===== src/rtl/nvdla_sdp_rdma_pkg.sv =====
// rtl/nvdla_sdp_rdma_pkg.sv - shared mode encodings and mask helpers for the SDP RDMA unpacker
package nvdla_sdp_rdma_pkg;

    localparam int MAX_RATIO = 16;

    typedef enum logic [1:0] {
        MODE_FULL    = 2'd0,
        MODE_HALF    = 2'd1,
        MODE_QUARTER = 2'd2,
        MODE_RSVD    = 2'd3
    } sdp_mode_e;

    // Reserved mode falls back to the full segment count.
    function automatic logic [MAX_RATIO-1:0] mode_mask_f(input logic [1:0] mode, input int ratio);
        int n;
        case (sdp_mode_e'(mode))
            MODE_HALF:    n = ratio / 2;
            MODE_QUARTER: n = ratio / 4;
            default:      n = ratio;
        endcase
        mode_mask_f = '0;
        for (int k = 0; k < MAX_RATIO; k++) begin
            if (k < n) begin
                mode_mask_f[k] = 1'b1;
            end
        end
    endfunction

    function automatic int ffs_f(input logic [MAX_RATIO-1:0] v);
        ffs_f = 0;
        for (int k = MAX_RATIO - 1; k >= 0; k--) begin
            if (v[k]) begin
                ffs_f = k;
            end
        end
    endfunction

endpackage


===== src/rtl/nvdla_sdp_seg_sel.sv =====
// rtl/nvdla_sdp_seg_sel.sv - lowest-set-bit priority encoder and RATIO:1 segment mux
module nvdla_sdp_seg_sel
    import nvdla_sdp_rdma_pkg::*;
#(
    parameter int IW    = 512,
    parameter int OW    = 64,
    parameter int RATIO = 8,
    parameter int IDXW  = $clog2(RATIO)
) (
    input  logic [RATIO-1:0] rem_mask,
    input  logic [IW-1:0]    data,
    output logic [IDXW-1:0]  cur_idx,
    output logic [OW-1:0]    seg_data,
    output logic             one_hot
);

    assign cur_idx = IDXW'(ffs_f(MAX_RATIO'(rem_mask)));
    assign one_hot = (rem_mask != '0) && ((rem_mask & (rem_mask - RATIO'(1))) == '0);

    always_comb begin
        seg_data = '0;
        for (int k = 0; k < RATIO; k++) begin
            if (cur_idx == IDXW'(k)) begin
                seg_data = data[k*OW +: OW];
            end
        end
    end

endmodule


===== src/rtl/nvdla_sdp_rdma_unpack_sparse.sv =====
// rtl/nvdla_sdp_rdma_unpack_sparse.sv - wide DMA beat to masked OW-bit segment down-converter
module nvdla_sdp_rdma_unpack_sparse
    import nvdla_sdp_rdma_pkg::*;
#(
    parameter int IW    = 512,
    parameter int OW    = 64,
    parameter int RATIO = 8,
    parameter int CW    = 1,
    parameter int DCW   = 16
) (
    input  logic             nvdla_core_clk,
    input  logic             nvdla_core_rstn,
    input  logic [1:0]       cfg_mode,
    input  logic             inp_pvld,
    output logic             inp_prdy,
    input  logic [IW-1:0]    inp_data,
    input  logic [RATIO-1:0] inp_mask,
    input  logic [CW-1:0]    inp_ctrl,
    output logic             out_pvld,
    input  logic             out_prdy,
    output logic [OW-1:0]    out_data,
    output logic [CW-1:0]    out_ctrl,
    output logic             out_first,
    output logic             out_last,
    output logic [DCW-1:0]   drop_cnt
);

    localparam int IDXW = $clog2(RATIO);

    logic             hold_vld_q, hold_vld_d;
    logic [RATIO-1:0] rem_mask_q, rem_mask_d;
    logic             first_pend_q, first_pend_d;
    logic [DCW-1:0]   drop_cnt_q, drop_cnt_d;
    logic [IW-1:0]    hold_data_q;
    logic [CW-1:0]    hold_ctrl_q;

    logic [RATIO-1:0] eff;
    logic [RATIO-1:0] cur_oh;
    logic [IDXW-1:0]  cur_idx;
    logic             one_hot;
    logic             inp_acc;
    logic             out_acc;

    nvdla_sdp_seg_sel #(
        .IW    (IW),
        .OW    (OW),
        .RATIO (RATIO),
        .IDXW  (IDXW)
    ) u_seg_sel (
        .rem_mask (rem_mask_q),
        .data     (hold_data_q),
        .cur_idx  (cur_idx),
        .seg_data (out_data),
        .one_hot  (one_hot)
    );

    // Mode only matters at acceptance; the held beat carries its own resolved mask.
    assign eff = inp_mask & RATIO'(mode_mask_f(cfg_mode, RATIO));

    assign out_pvld  = hold_vld_q;
    assign out_last  = hold_vld_q & one_hot;
    assign out_first = hold_vld_q & first_pend_q;
    assign out_ctrl  = out_last ? hold_ctrl_q : '0;
    assign drop_cnt  = drop_cnt_q;

    assign inp_prdy = !hold_vld_q | (out_prdy & out_last);
    assign inp_acc  = inp_pvld & inp_prdy;
    assign out_acc  = out_pvld & out_prdy;

    always_comb begin
        cur_oh = '0;
        for (int k = 0; k < RATIO; k++) begin
            cur_oh[k] = (cur_idx == IDXW'(k));
        end
    end

    always_comb begin
        hold_vld_d   = hold_vld_q;
        rem_mask_d   = rem_mask_q;
        first_pend_d = first_pend_q;
        drop_cnt_d   = drop_cnt_q;
        if (out_acc) begin
            first_pend_d = 1'b0;
            if (out_last) begin
                hold_vld_d = 1'b0;
                rem_mask_d = '0;
            end else begin
                rem_mask_d = rem_mask_q & ~cur_oh;
            end
        end
        // A same-cycle load overrides the last-segment retire, so single-segment beats stream without bubbles.
        if (inp_acc) begin
            if (eff != '0) begin
                hold_vld_d   = 1'b1;
                rem_mask_d   = eff;
                first_pend_d = 1'b1;
            end else if (drop_cnt_q != '1) begin
                drop_cnt_d = drop_cnt_q + DCW'(1);
            end
        end
    end

    always_ff @(posedge nvdla_core_clk or negedge nvdla_core_rstn) begin
        if (!nvdla_core_rstn) begin
            hold_vld_q   <= 1'b0;
            rem_mask_q   <= '0;
            first_pend_q <= 1'b0;
            drop_cnt_q   <= '0;
        end else begin
            hold_vld_q   <= hold_vld_d;
            rem_mask_q   <= rem_mask_d;
            first_pend_q <= first_pend_d;
            drop_cnt_q   <= drop_cnt_d;
        end
    end

    always_ff @(posedge nvdla_core_clk) begin
        if (inp_acc && (eff != '0)) begin
            hold_data_q <= inp_data;
            hold_ctrl_q <= inp_ctrl;
        end
    end

endmodule


===== config.mk =====
export PLATFORM = asap7
export DESIGN_NAME = nvdla_sdp_rdma_unpack_sparse
export DESIGN_NICKNAME = d
export VERILOG_FILES = /design/src/rtl/nvdla_sdp_rdma_pkg.sv /design/src/rtl/nvdla_sdp_seg_sel.sv /design/src/rtl/nvdla_sdp_rdma_unpack_sparse.sv
export SDC_FILE = /design/constraint.sdc
export NUM_CORES = 1
export LEC_CHECK = 0
export ABC_AREA = 1
export BUFFER_PORTS_ARGS = -buffer_cell BUFx4_ASAP7_75t_R
export CELL_PAD_IN_SITES_DETAIL_PLACEMENT = 1
export CELL_PAD_IN_SITES_GLOBAL_PLACEMENT = 2
export CORE_ASPECT_RATIO = 1.5
export CORE_UTILIZATION = 37
export CORNER = WC
export CTS_CLUSTER_DIAMETER = 40
export DETAILED_ROUTE_END_ITERATION = 6
export GPL_ROUTABILITY_DRIVEN = 0
export PLACE_DENSITY_LB_ADDON = 0.08
export SLEW_MARGIN = 20
export SYNTH_ARGS = -nofsm -noshare
export SYNTH_HDL_FRONTEND = slang
export SYNTH_HIERARCHICAL = 1
export SYNTH_MINIMUM_KEEP_SIZE = 0
export SYNTH_SLANG_ARGS = --single-unit
export TNS_END_PERCENT = 5

===== constraint.sdc =====
# times in ps, capacitances in fF
create_clock -name nvdla_core_clk -period 835 [get_ports nvdla_core_clk]
set_clock_uncertainty 20 [all_clocks]
set_input_delay 83.5 -clock nvdla_core_clk [delete_from_list [all_inputs] [get_ports nvdla_core_clk]]
set_output_delay 83.5 -clock nvdla_core_clk [all_outputs]
set_load 1 [all_outputs]

# Word level (Yosys, flattened, before mapping)
# Cells that the tools add are included.
word_totals:
  latchBits: 0
  n_memories: 0
  elab_cells: 82
  mem_bits_ro: 0
  out_inout_bits: 85
  ff_bits: 539
  mem_bits_rw: 0
classes:
  muxes: 37
  n_reduce_logical: 8
  div: 0
  shift: 0
  magnitude_cmp: 8
  bitwise_logic: 11
  eq_ne: 10
  mul: 0
  n_addsub: 2
op_table:
  columns: ["op", "count"]
  rows:
  - ["64-bit 2-to-1 mux", 8]
  - ["4-bit by 32-bit less-than comparator with 1-bit output (first input constant)", 4]
  - ["3-bit by 32-bit less-than comparator with 1-bit output (first input constant)", 2]
  - ["1-bit by 32-bit less-than comparator with 1-bit output (first input constant)", 1]
  - ["2-bit by 32-bit less-than comparator with 1-bit output (first input constant)", 1]
  - ["8-bit 2-to-1 mux", 4]
  - ["8-bit bitwise AND", 3]
  - ["3-bit 2-to-1 mux", 8]
  - ["16-bit by 1-bit adder with 16-bit output (second input constant)", 1]
  - ["1-bit 2-to-1 mux", 16]
  - ["16-bit != test (second input constant)", 1]
  - ["8-bit nonzero test", 2]
  - ["3-bit equality test (second input constant)", 4]
  - ["8-bit zero test", 1]
  - ["8-bit NOT", 1]
  - ["4-bit one-hot mux with 2 select lines", 1]
  - ["8-bit by 1-bit subtractor with 8-bit output (second input constant)", 1]
  - ["3-bit by 2-bit equality test with 1-bit output (second input constant)", 2]
  - ["1-bit bitwise AND", 5]
  - ["3-bit by 1-bit equality test with 1-bit output (second input constant)", 1]
  - ["3-bit zero test", 1]
  - ["3-bit AND reduction", 1]
  - ["2-bit by 1-bit equality test with 1-bit output (second input constant)", 1]
  - ["2-bit equality test (second input constant)", 1]
  - ["other kinds (4)", 5]

# Logic depth before layout (Yosys ltp)
# Gate-level depths: netlist of run 1.
logic_depth:
  word_depth: 17
  ltp_mapped: 21
  ltp_nobuf: 15

# By module
# Netlist of run 1, hierarchy kept.
by_module_without_submodules:
  columns: ["mod", "instances", "cells_each", "seq_area_each_um2", "area_per_inst_um2"]
  rows:
  - ["nvdla_sdp_rdma_unpack_sparse", 1, 2359, 159.447, 327.423]
  - ["nvdla_sdp_seg_sel", 1, 1072, 0.000, 107.965]

# Worst setup path after synthesis of run 1
# No wires, ideal clock.
synth_path:
  kind: "register to register"
  from: "register rem_mask_q[0]"
  to: "register hold_vld_q (netlist: out_pvld)"
  period_less_slack_ps: 791.5
  stages_incl_launch_ff: 21
  t_required_ps: 778.5
  path_slack_ps: 43.5
  arrival_time_ps: 734.9
  setup_time_ps: 36.5
  n_path_buf: 6
  path_cell_list: "DFFASRHQNx1 > INVx1 > NOR2x2 > AND2x2 > OAI21x1 > BUFx6f > BUFx2 > OA21x2 > AO221x1 > NOR2x1 > BUFx6f > INVx2 > OA21x2 > INVx3 > AND2x4 > INVx3 > AO21x2 > BUFx12f > BUFx12f > BUFx3 > NAND2x1"
synth_via:
  elab_chain_len: 9
  word_cells_on_any_way: 13
  cone_classes: "add/sub (1); mux (4); bitwise (5); reduce/logical (3)"
synth_rtl:
  columns: ["item", "line_no", "text"]
  rows:
  - ["start: declaration", "nvdla_sdp_rdma_unpack_sparse.sv:31", "logic [RATIO-1:0] rem_mask_q, rem_mask_d;"]
  - ["start signal: assignment", "nvdla_sdp_rdma_unpack_sparse.sv:111", "rem_mask_q <= rem_mask_d;"]
  - ["8-bit by 1-bit subtractor with 8-bit output", "nvdla_sdp_seg_sel.sv:18", "assign one_hot = (rem_mask != '0) && ((rem_mask & (rem_mask - RATIO'(1))) == '0);"]
  - ["8-bit bitwise AND", "nvdla_sdp_seg_sel.sv:18", null]
  - ["8-bit zero test", "nvdla_sdp_seg_sel.sv:18", null]
  - ["1-bit logical AND (*)", "nvdla_sdp_seg_sel.sv:18", null]
  - ["via one_hot", "nvdla_sdp_rdma_unpack_sparse.sv:40", "logic one_hot;"]
  - ["1-bit bitwise AND (*)", "nvdla_sdp_rdma_unpack_sparse.sv:61", "assign out_last = hold_vld_q & one_hot;"]
  - ["1-bit bitwise AND (*)", "nvdla_sdp_rdma_unpack_sparse.sv:66", "assign inp_prdy = !hold_vld_q | (out_prdy & out_last);"]
  - ["1-bit OR (*)", "nvdla_sdp_rdma_unpack_sparse.sv:66", null]
  - ["via inp_prdy", "nvdla_sdp_rdma_unpack_sparse.sv:15", "output logic inp_prdy,"]
  - ["1-bit bitwise AND (*)", "nvdla_sdp_rdma_unpack_sparse.sv:67", "assign inp_acc = inp_pvld & inp_prdy;"]
  - ["1-bit 2-to-1 mux (*)", "nvdla_sdp_rdma_unpack_sparse.sv:92", "if (inp_acc) begin"]
  - ["via hold_vld_d", "nvdla_sdp_rdma_unpack_sparse.sv:30", "logic hold_vld_q, hold_vld_d;"]
  - ["end signal: assignment", "nvdla_sdp_rdma_unpack_sparse.sv:110", "hold_vld_q <= hold_vld_d;"]
  - ["end: declaration", "nvdla_sdp_rdma_unpack_sparse.sv:30", null]
# The timed path passes the listed nets; every way through them passes the cells marked *.
# A chain may end at the register's enable or synchronous reset.

# Worst setup path after layout of run 1
layout_path:
  from: "register rem_mask_q[6]"
  to: "output out_data[36]"
layout_via:
  elab_chain_len: 16
  word_cells_on_any_way: 23
  cone_classes: "eq/ne (7); mux (15); reduce/logical (1)"
layout_rtl:
  columns: ["item", "line_no", "text"]
  rows:
  - ["3-bit 2-to-1 mux (*) (7 in a row)", "nvdla_sdp_rdma_pkg.sv:32", "if (v[k]) begin"]
  - ["3-bit zero test", "nvdla_sdp_seg_sel.sv:23", "if (cur_idx == IDXW'(k)) begin"]
  - ["64-bit 2-to-1 mux (7 in a row)", "nvdla_sdp_seg_sel.sv:23", null]
  - ["64-bit 2-to-1 mux (*)", "nvdla_sdp_seg_sel.sv:23", null]
  - ["end: declaration", "nvdla_sdp_rdma_unpack_sparse.sv:21", "output logic [OW-1:0] out_data,"]
# Every way passes the cells marked *; elsewhere a longest branch is shown, timed or not.

==> results of run 1 <==
cell families (layout without fill, tap and decap cells):
group                      count (synthesis)  in the layout
adders and majority gates                  1              1
xor gates and xnor gates                  17             17
buffers and inverters                   1006           2686
other                                      1             26
AOI/OAI and AO/OA                        703            703
DFF                                      539            539
and+or+nand+nor                         1164           1164
cell usage after synthesis (53+ instances only):
cell	instances
INVx1_ASAP7_75t_R	808
AOI21x1_ASAP7_75t_R	520
DFFHQNx1_ASAP7_75t_R	513
NOR2x1_ASAP7_75t_R	499
NOR3x1_ASAP7_75t_R	196
NAND2x1_ASAP7_75t_R	195
AND2x2_ASAP7_75t_R	100
NOR2x2_ASAP7_75t_R	89
OAI21x1_ASAP7_75t_R	83
BUFx3_ASAP7_75t_R	59
NAND3x1_ASAP7_75t_R	56
OAI22x1_ASAP7_75t_R	56
BUFx12f_ASAP7_75t_R	53
layout by cell type, fill, tap and decap left out, types with 8 or more instances in the layout:
cell type                count
INVx2_ASAP7_75t_R           15
AOI21x1_ASAP7_75t_R        520
BUFx4_ASAP7_75t_R          613
BUFx5_ASAP7_75t_R           12
BUFx2_ASAP7_75t_R         1103
DFFHQNx1_ASAP7_75t_R       513
AND2x2_ASAP7_75t_R         100
BUFx6f_ASAP7_75t_R          36
XOR2x2_ASAP7_75t_R          15
TIEHIx1_ASAP7_75t_R         26
OAI22x1_ASAP7_75t_R         56
BUFx16f_ASAP7_75t_R         32
NAND2x1_ASAP7_75t_R        195
INVx3_ASAP7_75t_R            8
INVx1_ASAP7_75t_R          799
NOR2x1_ASAP7_75t_R         495
OAI21x1_ASAP7_75t_R         83
NOR2x2_ASAP7_75t_R          93
NOR3x1_ASAP7_75t_R         196
NAND3x1_ASAP7_75t_R         55
OA211x2_ASAP7_75t_R         13
DFFASRHQNx1_ASAP7_75t_R     26
NAND2x2_ASAP7_75t_R          9
AO21x1_ASAP7_75t_R          25
BUFx10_ASAP7_75t_R          11
AND4x1_ASAP7_75t_R           8
BUFx3_ASAP7_75t_R           37
routing by layer:
layer  part of all wire, %  vias up  wire length [um]
M6                       0        2                 0
M7                       0        -                 0
M2                      47    17900              5780
M5                     3.2        4               392
M4                     8.3      295              1030
M1                       -    13700                 -
M3                      42     1372              5210
registers in the layout, indices dropped and copies added, names as in the netlist:
| signal | flops |
|---|---|
| hold_data_q | 512 |
| drop_cnt | 16 |
| rem_mask_q | 8 |
| first_pend_q | 1 |
| hold_ctrl_q | 1 |
| out_pvld | 1 |
power breakdown:
part           total (mW)  switching, mW  leakage, nW  internal [mW]
logic                2.58           1.46         5010           1.11
registers            1.36          0.210         1720           1.15
clock network       0.503          0.223          312          0.280
worst max path at each step:
stage                     slack [ps]     startpoint          endpoint
after floorplan                   44  rem_mask_q[0]          out_pvld
after global placement            58  rem_mask_q[6]      out_data[36]
after detailed placement          53  rem_mask_q[2]  hold_data_q[214]
after CTS                        0.1  rem_mask_q[3]      out_data[37]
after global routing              -8  rem_mask_q[4]      out_data[35]
final                             25  rem_mask_q[6]      out_data[36]
metrics by stage:
step / setup slack (ps) / std cells / cell area [um^2] / hold WS (ps) / total power [mW]
detailed placement: 53.2 / 4388 / 495 / 57.9 / 3.88
global placement: 58.1 / 4388 / 495 / 57.1 / 3.86
floorplan: 43.5 / 3456 / 436 / 35.3 / 3.33
CTS: 0.101 / 5358 / 578 / -35.1 / 4.46
global route: -7.78 / 5524 / 591 / 1.32 / 4.66
finish: 25.2 / 5524 / 591 / 9.78 / 4.45
area by class of cell:
class                           count  area (um^2)
Fill cell                        8449          580
Inverter                          819         36.5
Tap cell                          388         11.3
Timing Repair Buffer             1804          154
Clock buffer                       56         14.3
Timing Repair inverter              1       0.0583
Tie cell                           26         1.14
Sequential cell                   539          159
Multi-Input combinational cell   1885          213
Clock inverter                      6        0.933
worst min-delay path, delay by kind of cell:
family	cells	cell delay, ps
AOI/OAI and AO/OA	1	16
buffers and inverters	2	60
and+or+nand+nor	1	24
what timing repair did:
action,in CTS,in global routing
resized for setup,43,18
hold buffers,894,151
pin swaps,9,9
gates cloned,1,2
hold endpoints to repair,548,79
endpoints found under the setup margin,64,52
setup buffers,13,13
==> qor.log, run 1 <==
qor: yosys.synth_top_area_share 34.4%
qor: yosys.synth.ff_latch_count 539
qor: layout.flow.area_growth_from_synthesis 35.7%
qor: cts.clk-insertion-delay-late 136 ps
qor: setup_path.cpMostUsedCell NAND2x1_ASAP7_75t_R
qor: sta.layout_worst_path_cycle_share 97.0%
qor: setup_path.critical_path_cell_count 12
qor: hold_path.holdCritPathClass in -> reg
qor: layout.number_of_nets_at_the_end_of_the_flow 5637
qor: global_route.grt_start_max_net_pins 52
qor: global_route.groute.layer.m2.usage 29.3%
qor: setup_path.start_kind flip-flop
qor: hold_path.timing.hold.worst.start inp_data[362]
qor: setup_path.crit_path_max_incr_delay 105 ps
qor: floorplan.floorplan.rows 155
qor: yosys.post_synth_instance_area 435 um^2
qor: route.initialDrtViolationCount 344
qor: global_route.grtUsageTotal 11.0%
qor: sta.maxSlewViolCount 0
qor: cts.sinks_on_the_clock_net 539
qor: cts.ctsLongestPathBuffers 3
qor: route.drtAntennaViolNets 0
qor: yosys.synthXorXnorAreaFrac 0.626%
qor: placed_design.numPortBuffers 611
qor: yosys.synth_area_leaders DFFHQNx1_ASAP7_75t_R, AOI21x1_ASAP7_75t_R, NOR2x1_ASAP7_75t_R
qor: yosys.synth-simple-area-share 29.1%
qor: sta.final-setup-viol-count 0
qor: setup_path.crit_path_max_fanout 25
qor: setup_path.timing.critical_path.required 732 ps
qor: yosys.synthFlopType DFFHQNx1_ASAP7_75t_R
qor: route.routed_wirelength 12.4 mm
qor: sta.timing.final.hold_violations 0
qor: floorplan.initial_utilization 37.2%
qor: layout.antenna_cells 0
qor: sta.finalSetupTns 0 ps
qor: setup_path.crit_path_top_delay_cell DFFASRHQNx1_ASAP7_75t_R
qor: yosys.synth-adder-area-share 0.0301%
qor: setup_path.crit-reg2reg-capture hold_data_q[413]
qor: hold_path.min_path_cells 4
qor: hold_path.timing.hold.worst_endpoint hold_data_q[362]
qor: cts.tritoncts built
qor: yosys.yosys.cell_types.count 35
qor: route.route.detailed.vias_per_inst 6.02
qor: cts.cts-root-buf BUFx8_ASAP7_75t_R
qor: global_route.wire_length_of_the_first_global_routing_pass 18.0 mm
qor: yosys.synth_area_per_cell 0.127 um^2
qor: setup_path.path_buf_inv 4
qor: yosys.synth_comb_area_leader simple AND/OR/NAND/NOR gates
qor: yosys.syn_inst 3431
qor: status.status finished clean
qor: sta.max_slew_margin 32.5%
qor: layout.layout-drive-gt1-share 41.5%
qor: sta.grt_setup_unrepaired true
qor: setup_path.critPathKind reg -> out
qor: global_route.gr-total-overflow 0
qor: setup_path.worst_r2r_startpoint rem_mask_q[1]
qor: setup_path.cp.arrival 706 ps
qor: global_route.gr-usage-m4 3.46%
qor: yosys.ys_async_sr_fraction 4.82%
qor: setup_path.path_cells INVx2 -> INVx1 -> AOI21x1 -> OAI21x1 -> NAND2x1 -> AND3x1 -> BUFx10 -> NAND2x1 -> NAND3x1 -> NOR2x1 -> NAND2x1 -> BUFx4
qor: route.firstDrtPassIters 4
qor: floorplan.chipWidth 30.0 um
qor: pwr.p_per_area 7530 mW/mm^2
qor: route.drc 0
qor: setup_path.r2r.worst_path.cells 18
qor: sta.final_period_minus_worst_setup_slack 810 ps
qor: layout.final_core_util 50.5%
qor: setup_path.cpLargestDelayFamily simple AND/OR/NAND/NOR gates
qor: placed_design.place_hpwl 9.31 mm
qor: route.vias 33300
qor: floorplan.die-area 0.00132 mm^2
qor: floorplan.ioPinCount 612
qor: cts.clk_pin_slew 25 ps
qor: floorplan.placeable_core_region 0.00117 mm^2
qor: global_route.global_route_m3_utilization 19.3%
qor: cts.htree_levels 2
qor: yosys.synth_compound_area_share 19.0%
qor: floorplan.fp.dieH 44.0 um
qor: sta.achievable-frequency 1230 MHz
qor: setup_path.setup.worst_path.end_class primary output
qor: yosys.yosys_warnings 33
qor: yosys.synth.largest_area_cell DFFHQNx1_ASAP7_75t_R
qor: global_route.grt_most_used_layer M2
qor: pwr.cellLeakagePower 7040 nW
qor: cts.cts_buffers 34
qor: flow_run.cap_viol_max_count 0
qor: sta.tightest_slew 216 ps
qor: setup_path.worst-r2r-setup-slack 34 ps
qor: yosys.synth_sequential_area_ratio 36.6%
qor: route.post_drt_wl_per_cell 2.25 um
qor: pwr.irDropWorstVdd 3.18 mV
qor: global_route.grt_pass1_vias 31300
No activity file was read; power rests on OpenSTA's default activity.
==> run 2, diff against run 1 <==
--- a/config.mk
+++ b/config.mk
@@ -10,9 +10,11 @@
 export CELL_PAD_IN_SITES_DETAIL_PLACEMENT = 1
 export CELL_PAD_IN_SITES_GLOBAL_PLACEMENT = 2
 export CORE_ASPECT_RATIO = 1.5
+export CORE_MARGIN = 0.5
 export CORE_UTILIZATION = 37
 export CORNER = WC
 export CTS_CLUSTER_DIAMETER = 40
+export CTS_CLUSTER_SIZE = 14
 export DETAILED_ROUTE_END_ITERATION = 6
 export GPL_ROUTABILITY_DRIVEN = 0
 export PLACE_DENSITY_LB_ADDON = 0.08
==> run 2 against run 1 <==
Net effect: non-clock buffer count increased by 13; critical path depth is 2 lower; hold slack gained 4.7 ps; sequential cell count is the same; core utilization rose by 0.21 points; count of clock-buffer cells in the layout fell by 4; combinational power about the same; via count rose by 0.57%; global-route usage rose by 0.50 points; maximum frequency increased by 0.54%; critical endpoint is now out_data[29]; largest cell class unchanged.
==> qor.log, run 2 (synthesis gave the netlist of run 1 again) <==
qor: floorplan.placeable_core_region 0.00117 mm^2
qor: setup_path.setup.worst_path.start rem_mask_q[3]
qor: floorplan.ioPinCount 612
qor: setup_path.start_kind flip-flop
qor: route.vias 33400
qor: layout.largest_register_ff_count 512
qor: layout.top_register hold_data_q
qor: pwr.cellLeakagePower 7080 nW
qor: cts.htree_levels 2
qor: global_route.gr-total-overflow 0
qor: sta.layout_worst_path_cycle_share 96.5%
qor: global_route.wire_length_of_the_first_global_routing_pass 17.7 mm
qor: global_route.grt_start_max_net_pins 53
qor: route.wl_m3 5.20 mm
qor: pwr.internal_power 2.57 mW
qor: route.routed_wirelength 12.2 mm
qor: setup_path.worst_r2r_startpoint rem_mask_q[3]
qor: setup_path.crit_path_max_fanout 48
qor: layout.final_core_util 50.7%
qor: route.initialDrtViolationCount 264
qor: layout.final_cell_area 592 um^2
qor: pwr.swShare 42.5%
qor: placed_design.numPortBuffers 611
qor: placed_design.place_hpwl 8.99 mm
qor: placed_design.placedInstanceArea 495 um^2
qor: pwr.p_per_area 7560 mW/mm^2
qor: cts.ctsLongestPathBuffers 3
qor: pwr.irDropWorstVdd 3.21 mV
qor: floorplan.die-area 0.00125 mm^2
qor: hold_path.holdCritPathClass in -> async
qor: floorplan.fp.dieH 43.0 um
qor: cts.sinks_on_the_clock_net 539
qor: sta.final-setup-viol-count 0
qor: sta.final_period_minus_worst_setup_slack 805 ps
qor: layout.final_common_cell BUFx2_ASAP7_75t_R
qor: pwr.post-layout-total-power 4.48 mW
qor: setup_path.crit-reg2reg-capture hold_data_q[338]
qor: pwr.clock_power_share 11.2%
qor: route.wl_m2 5.62 mm
qor: route.drc 0
qor: sta.grt_setup_unrepaired true
qor: floorplan.initial_utilization 37.3%
qor: layout.layout-drive-gt1-share 41.6%
qor: setup_path.timing.critical_path.required 732 ps
qor: setup_path.cp.arrival 702 ps
qor: layout.mostFrequentLayoutCells BUFx2_ASAP7_75t_R, INVx1_ASAP7_75t_R, BUFx4_ASAP7_75t_R, AOI21x1_ASAP7_75t_R, DFFHQNx1_ASAP7_75t_R
qor: floorplan.floorplan.rows 155
qor: route.drtAntennaViolNets 0
qor: global_route.grt_pass1_vias 31300
qor: sta.tightest_slew 199 ps
qor: setup_path.timing.critical_path.to out_data[29]
qor: sta.maxSlewViolCount 0
qor: layout.flow.area_growth_from_synthesis 36.0%
qor: route.m4RoutedLength 991 um
qor: cts.cts_buffers 44
qor: layout.antenna_cells 0
qor: global_route.grtUsageTotal 11.5%
qor: cts.clk_pin_slew 19 ps
qor: setup_path.setup.worst_path.end_class primary output
qor: sta.achievable-frequency 1240 MHz
qor: pwr.p_sw 1.90 mW
qor: pwr.power.share.combinational 58.3%
qor: layout.number_of_nets_at_the_end_of_the_flow 5659
qor: route.route.detailed.vias_per_inst 6.05
qor: status.status finished clean
qor: pwr.power.sequential.fraction 30.5%
qor: sta.timing.final.hold_violations 0
qor: cts.cts-root-buf BUFx8_ASAP7_75t_R
qor: setup_path.worst-r2r-setup-slack 31 ps
qor: route.post_drt_wl_per_cell 2.20 um
qor: cts.tritoncts built
qor: sta.max_slew_margin 37.8%
qor: setup_path.critPathKind reg -> out
qor: route.firstDrtPassIters 4
qor: flow_run.cap_viol_max_count 0
qor: cts.clk-insertion-delay-late 141 ps
qor: floorplan.chipWidth 29.0 um
qor: setup_path.r2r.worst_path.cells 19
==> run 2: cell types whose count changed in the layout (fill, tap and decap cells not counted), moves of 3 or more <==
| cell | previous run | this run |
|---|---|---|
| BUFx16f_ASAP7_75t_R | 32 | 42 |
| BUFx10_ASAP7_75t_R | 11 | 3 |
| BUFx2_ASAP7_75t_R | 1103 | 1111 |
| BUFx3_ASAP7_75t_R | 37 | 33 |
| BUFx6f_ASAP7_75t_R | 36 | 40 |
| INVx3_ASAP7_75t_R | 8 | 4 |
| NOR3x1_ASAP7_75t_R | 196 | 193 |
| NOR3x2_ASAP7_75t_R | 1 | 4 |
==> run 2: layer usage <==
metal,part of all wire [%],GRT usage (%)
M2,46,30.2
M3,43,20.5
M4,8.1,3.60
M5,3.0,2.37
M6,0,0
M7,0,0
==> run 2: metrics by stage <==
stage / hold WS [ps] / std cells / setup WS, ps / TNS, ps
global placement: 57.3 / 4382 / 38.6 / 0
detailed placement: 58.0 / 4384 / 30.3 / 0
floorplan: 35.3 / 3456 / 43.5 / 0
CTS: -41.2 / 5347 / -0.201 / -0.201
global route: 5.27 / 5527 / -2.74 / -13.3
finish: 14.5 / 5527 / 29.5 / 0
==> run 2: power groups by stage <==
| stage | logic (mW) | registers, mW | clock network (mW) |
|---|---|---|---|
| floorplan | 1.97 | 1.36 | 0 |
| global placement | 2.47 | 1.39 | 0 |
| detailed placement | 2.49 | 1.39 | 0 |
| CTS | 2.59 | 1.37 | 0.515 |
| global route | 2.77 | 1.39 | 0.533 |
| finish | 2.61 | 1.37 | 0.502 |
==> run 2: how the worst min path moves through the flow <==
stage	end	slack, ps	startpoint	cells after the start
after floorplan	drop_cnt[0]	35	nvdla_core_rstn	0
after detailed placement	hold_data_q[75]	58	hold_data_q[75]	1
after global placement	hold_data_q[94]	57	hold_data_q[94]	1
final	drop_cnt[12]	14	nvdla_core_rstn	3
after CTS	hold_data_q[264]	-41	inp_data[264]	3
after global routing	hold_data_q[184]	5	inp_data[184]	5
==> run 2: final cells by class <==
class,count,area (um^2)
Clock buffer,52,14.2
Clock inverter,1,0.117
Fill cell,8497,576
Inverter,819,36.3
Multi-Input combinational cell,1885,213
Sequential cell,539,159
Tap cell,388,11.3
Tie cell,26,1.14
Timing Repair Buffer,1817,156
==> run 2: timing repair <==
action	in CTS	in global routing
setup buffers	16	22
hold endpoints to repair	548	82
gates resized for setup	69	26
hold buffers	892	158
endpoints found under the setup margin	64	152
pin swaps	8	14
gates cloned	2	0
==> run 2: critical path, cell delays in order, from the launching register on <==
cell and delay, ps:
DFFASRHQNx1_ASAP7_75t_R 98, INVx2_ASAP7_75t_R 31, NOR2x2_ASAP7_75t_R 27, AND2x4_ASAP7_75t_R 37
OAI21x1_ASAP7_75t_R 16, BUFx12_ASAP7_75t_R 46, BUFx8_ASAP7_75t_R 78, NOR3x1_ASAP7_75t_R 68
NOR3x1_ASAP7_75t_R 42, NAND2x1_ASAP7_75t_R 19, BUFx4_ASAP7_75t_R 43
==> run 3, diff against run 2 <==
--- a/config.mk
+++ b/config.mk
@@ -18,6 +18,7 @@
 export DETAILED_ROUTE_END_ITERATION = 6
 export GPL_ROUTABILITY_DRIVEN = 0
 export PLACE_DENSITY_LB_ADDON = 0.08
+export RECOVER_POWER = 25
 export SLEW_MARGIN = 20
 export SYNTH_ARGS = -nofsm -noshare
 export SYNTH_HDL_FRONTEND = slang
==> run 3 against run 2 <==
Net effect: critical endpoint unchanged; wire length unchanged; total power about the same; via count unchanged; count of clock-buffer cells in the layout unchanged; critical path depth stayed put; global-route usage is the same; core utilization hardly changed; sequential power about the same; non-clock buffer count stayed put.
==> qor.log, run 3 (synthesis gave the netlist of run 1 again) <==
qor: floorplan.floorplan.rows 155
qor: placed_design.placedInstanceArea 495 um^2
qor: global_route.grt_pass1_vias 31300
qor: cts.tritoncts built
qor: global_route.grt_start_max_net_pins 53
qor: cts.htree_levels 2
qor: floorplan.chipWidth 29.0 um
qor: layout.layout-drive-gt1-share 41.6%
qor: layout.antenna_cells 0
qor: hold_path.holdCritPathClass in -> async
qor: sta.achievable-frequency 1240 MHz
qor: route.firstDrtPassIters 4
qor: placed_design.numPortBuffers 611
qor: global_route.grtUsageTotal 11.5%
qor: sta.hold-worst-slack 14.5 ps
qor: layout.final_core_util 50.7%
qor: cts.cts_buffers 44
qor: sta.maxSlewViolCount 0
qor: route.vias 33400
qor: floorplan.fp.dieH 43.0 um
qor: layout.final_common_cell BUFx2_ASAP7_75t_R
qor: setup_path.start_kind flip-flop
qor: layout.largest_register_ff_count 512
qor: setup_path.crit_path_max_incr_delay 98 ps
qor: layout.number_of_nets_at_the_end_of_the_flow 5659
qor: global_route.wire_length_of_the_first_global_routing_pass 17.7 mm
qor: cts.clk-insertion-delay-late 141 ps
qor: route.drc 0
qor: placed_design.place_hpwl 8.99 mm
qor: setup_path.path_cells INVx2 -> NOR2x2 -> AND2x4 -> OAI21x1 -> BUFx12 -> BUFx8 -> NOR3x1 -> NOR3x1 -> NAND2x1 -> BUFx4
qor: route.routed_wirelength 12.2 mm
qor: setup_path.setup.worst_path.end_class primary output
qor: setup_path.critPathKind reg -> out
qor: setup_path.cpMostUsedCell NOR3x1_ASAP7_75t_R
qor: floorplan.die-area 0.00125 mm^2
qor: pwr.cellLeakagePower 7080 nW
qor: status.status finished clean
qor: sta.tightest_slew 199 ps
qor: pwr.p_per_area 7560 mW/mm^2
qor: sta.grt_setup_unrepaired true
qor: placed_design.placement.setup.worst_slack 30.3 ps
qor: setup_path.crit_path_max_fanout 48
qor: global_route.gr-usage-m4 3.60%
qor: setup_path.cp.arrival 702 ps
qor: route.post_drt_wl_per_cell 2.20 um
qor: layout.final_cell_area 592 um^2
qor: setup_path.timing.critical_path.required 732 ps
qor: global_route.groute.layer.m2.usage 30.2%
qor: setup_path.crit_path_top_delay_cell DFFASRHQNx1_ASAP7_75t_R
qor: global_route.grt_most_used_layer M2
qor: cts.ctsLongestPathBuffers 3
qor: route.drtAntennaViolNets 0
qor: sta.timing.final.hold_violations 0
qor: sta.final-setup-viol-count 0
qor: sta.max_slew_margin 37.8%
qor: cts.clk_pin_slew 19 ps
qor: cts.sinks_on_the_clock_net 539
qor: floorplan.placeable_core_region 0.00117 mm^2
qor: floorplan.ioPinCount 612
qor: sta.layout_worst_path_cycle_share 96.5%
qor: cts.cts-root-buf BUFx8_ASAP7_75t_R
qor: layout.mostFrequentLayoutCells BUFx2_ASAP7_75t_R, INVx1_ASAP7_75t_R, BUFx4_ASAP7_75t_R, AOI21x1_ASAP7_75t_R, DFFHQNx1_ASAP7_75t_R
qor: global_route.gr-total-overflow 0
qor: global_route.global_route_m3_utilization 20.5%
qor: floorplan.initial_utilization 37.3%
qor: pwr.irDropWorstVdd 3.21 mV
qor: flow_run.cap_viol_max_count 0
qor: layout.top_register hold_data_q
qor: layout.flow.area_growth_from_synthesis 36.0%
qor: route.route.detailed.vias_per_inst 6.05
qor: sta.final_period_minus_worst_setup_slack 805 ps
qor: route.initialDrtViolationCount 264
qor: sta.timing.final.ws_setup 29.5 ps
qor: sta.finalSetupTns 0 ps
[run 3: path summary, 6_finish.rpt]
| kind | startpoint | endpoint | slack [ps] | cells past startpoint |
|---|---|---|---|---|
| worst max-delay path | rem_mask_q[3] | out_data[29] | 30 | 10 |
| worst min-delay path | nvdla_core_rstn | drop_cnt[12] | 14 | 3 |
| worst max register to register | rem_mask_q[3] | hold_data_q[338] | 30 | 19 |
| worst min register to register | hold_data_q[1] | hold_data_q[1] | 57 | 1 |
| max in group asynchronous | nvdla_core_rstn | rem_mask_q[3] | 730 | 3 |
| min in group nvdla_core_clk | inp_data[28] | hold_data_q[28] | 18 | 5 |
[run 3: layout make-up]
class / count / area [um^2]
clock buffers: 52 / 14.2
clock inverters: 1 / 0.117
fillers: 8500 / 576
inverters: 819 / 36.3
multi-input cells: 1885 / 213
flip-flops and latches: 539 / 159
well taps: 388 / 11.3
tie cells: 26 / 1.14
repair buffers: 1817 / 156
[run 3: power breakdown]
group	internal, mW	switching, mW	total [mW]
clock network	0.279	0.222	0.502
logic	1.14	1.47	2.61
registers	1.15	0.211	1.37
[run 3: layer usage]
layer	vias to the layer above	wire, um
M7	-	0
M6	0	0
M5	0	360
M4	332	991
M3	1379	5200
M2	18000	5620
M1	13700	-
[run 3: worst max-delay path: cells and delay by family, from the launching register on]
| family | cells | cell delay, ps |
|---|---|---|
| and+or+nand+nor | 5 | 193 |
| DFF | 1 | 98 |
| AOI/OAI and AO/OA | 1 | 16 |
| buffers and inverters | 4 | 198 |
[run 3: what timing repair did]
action	CTS	global route
cloned	2	0
hold endpoints to repair	548	82
gates resized for setup	69	26
setup buffers	16	22
hold buffers	892	158
pin swaps	8	14
setup endpoints to repair	64	152
[run 3: through the flow]
| stage | cells | total power, mW |
|---|---|---|
| after floorplan | 3456 | 3.33 |
| after global placement | 4382 | 3.86 |
| after detailed placement | 4384 | 3.88 |
| after CTS | 5347 | 4.48 |
| after global routing | 5527 | 4.69 |
| final | 5527 | 4.48 |
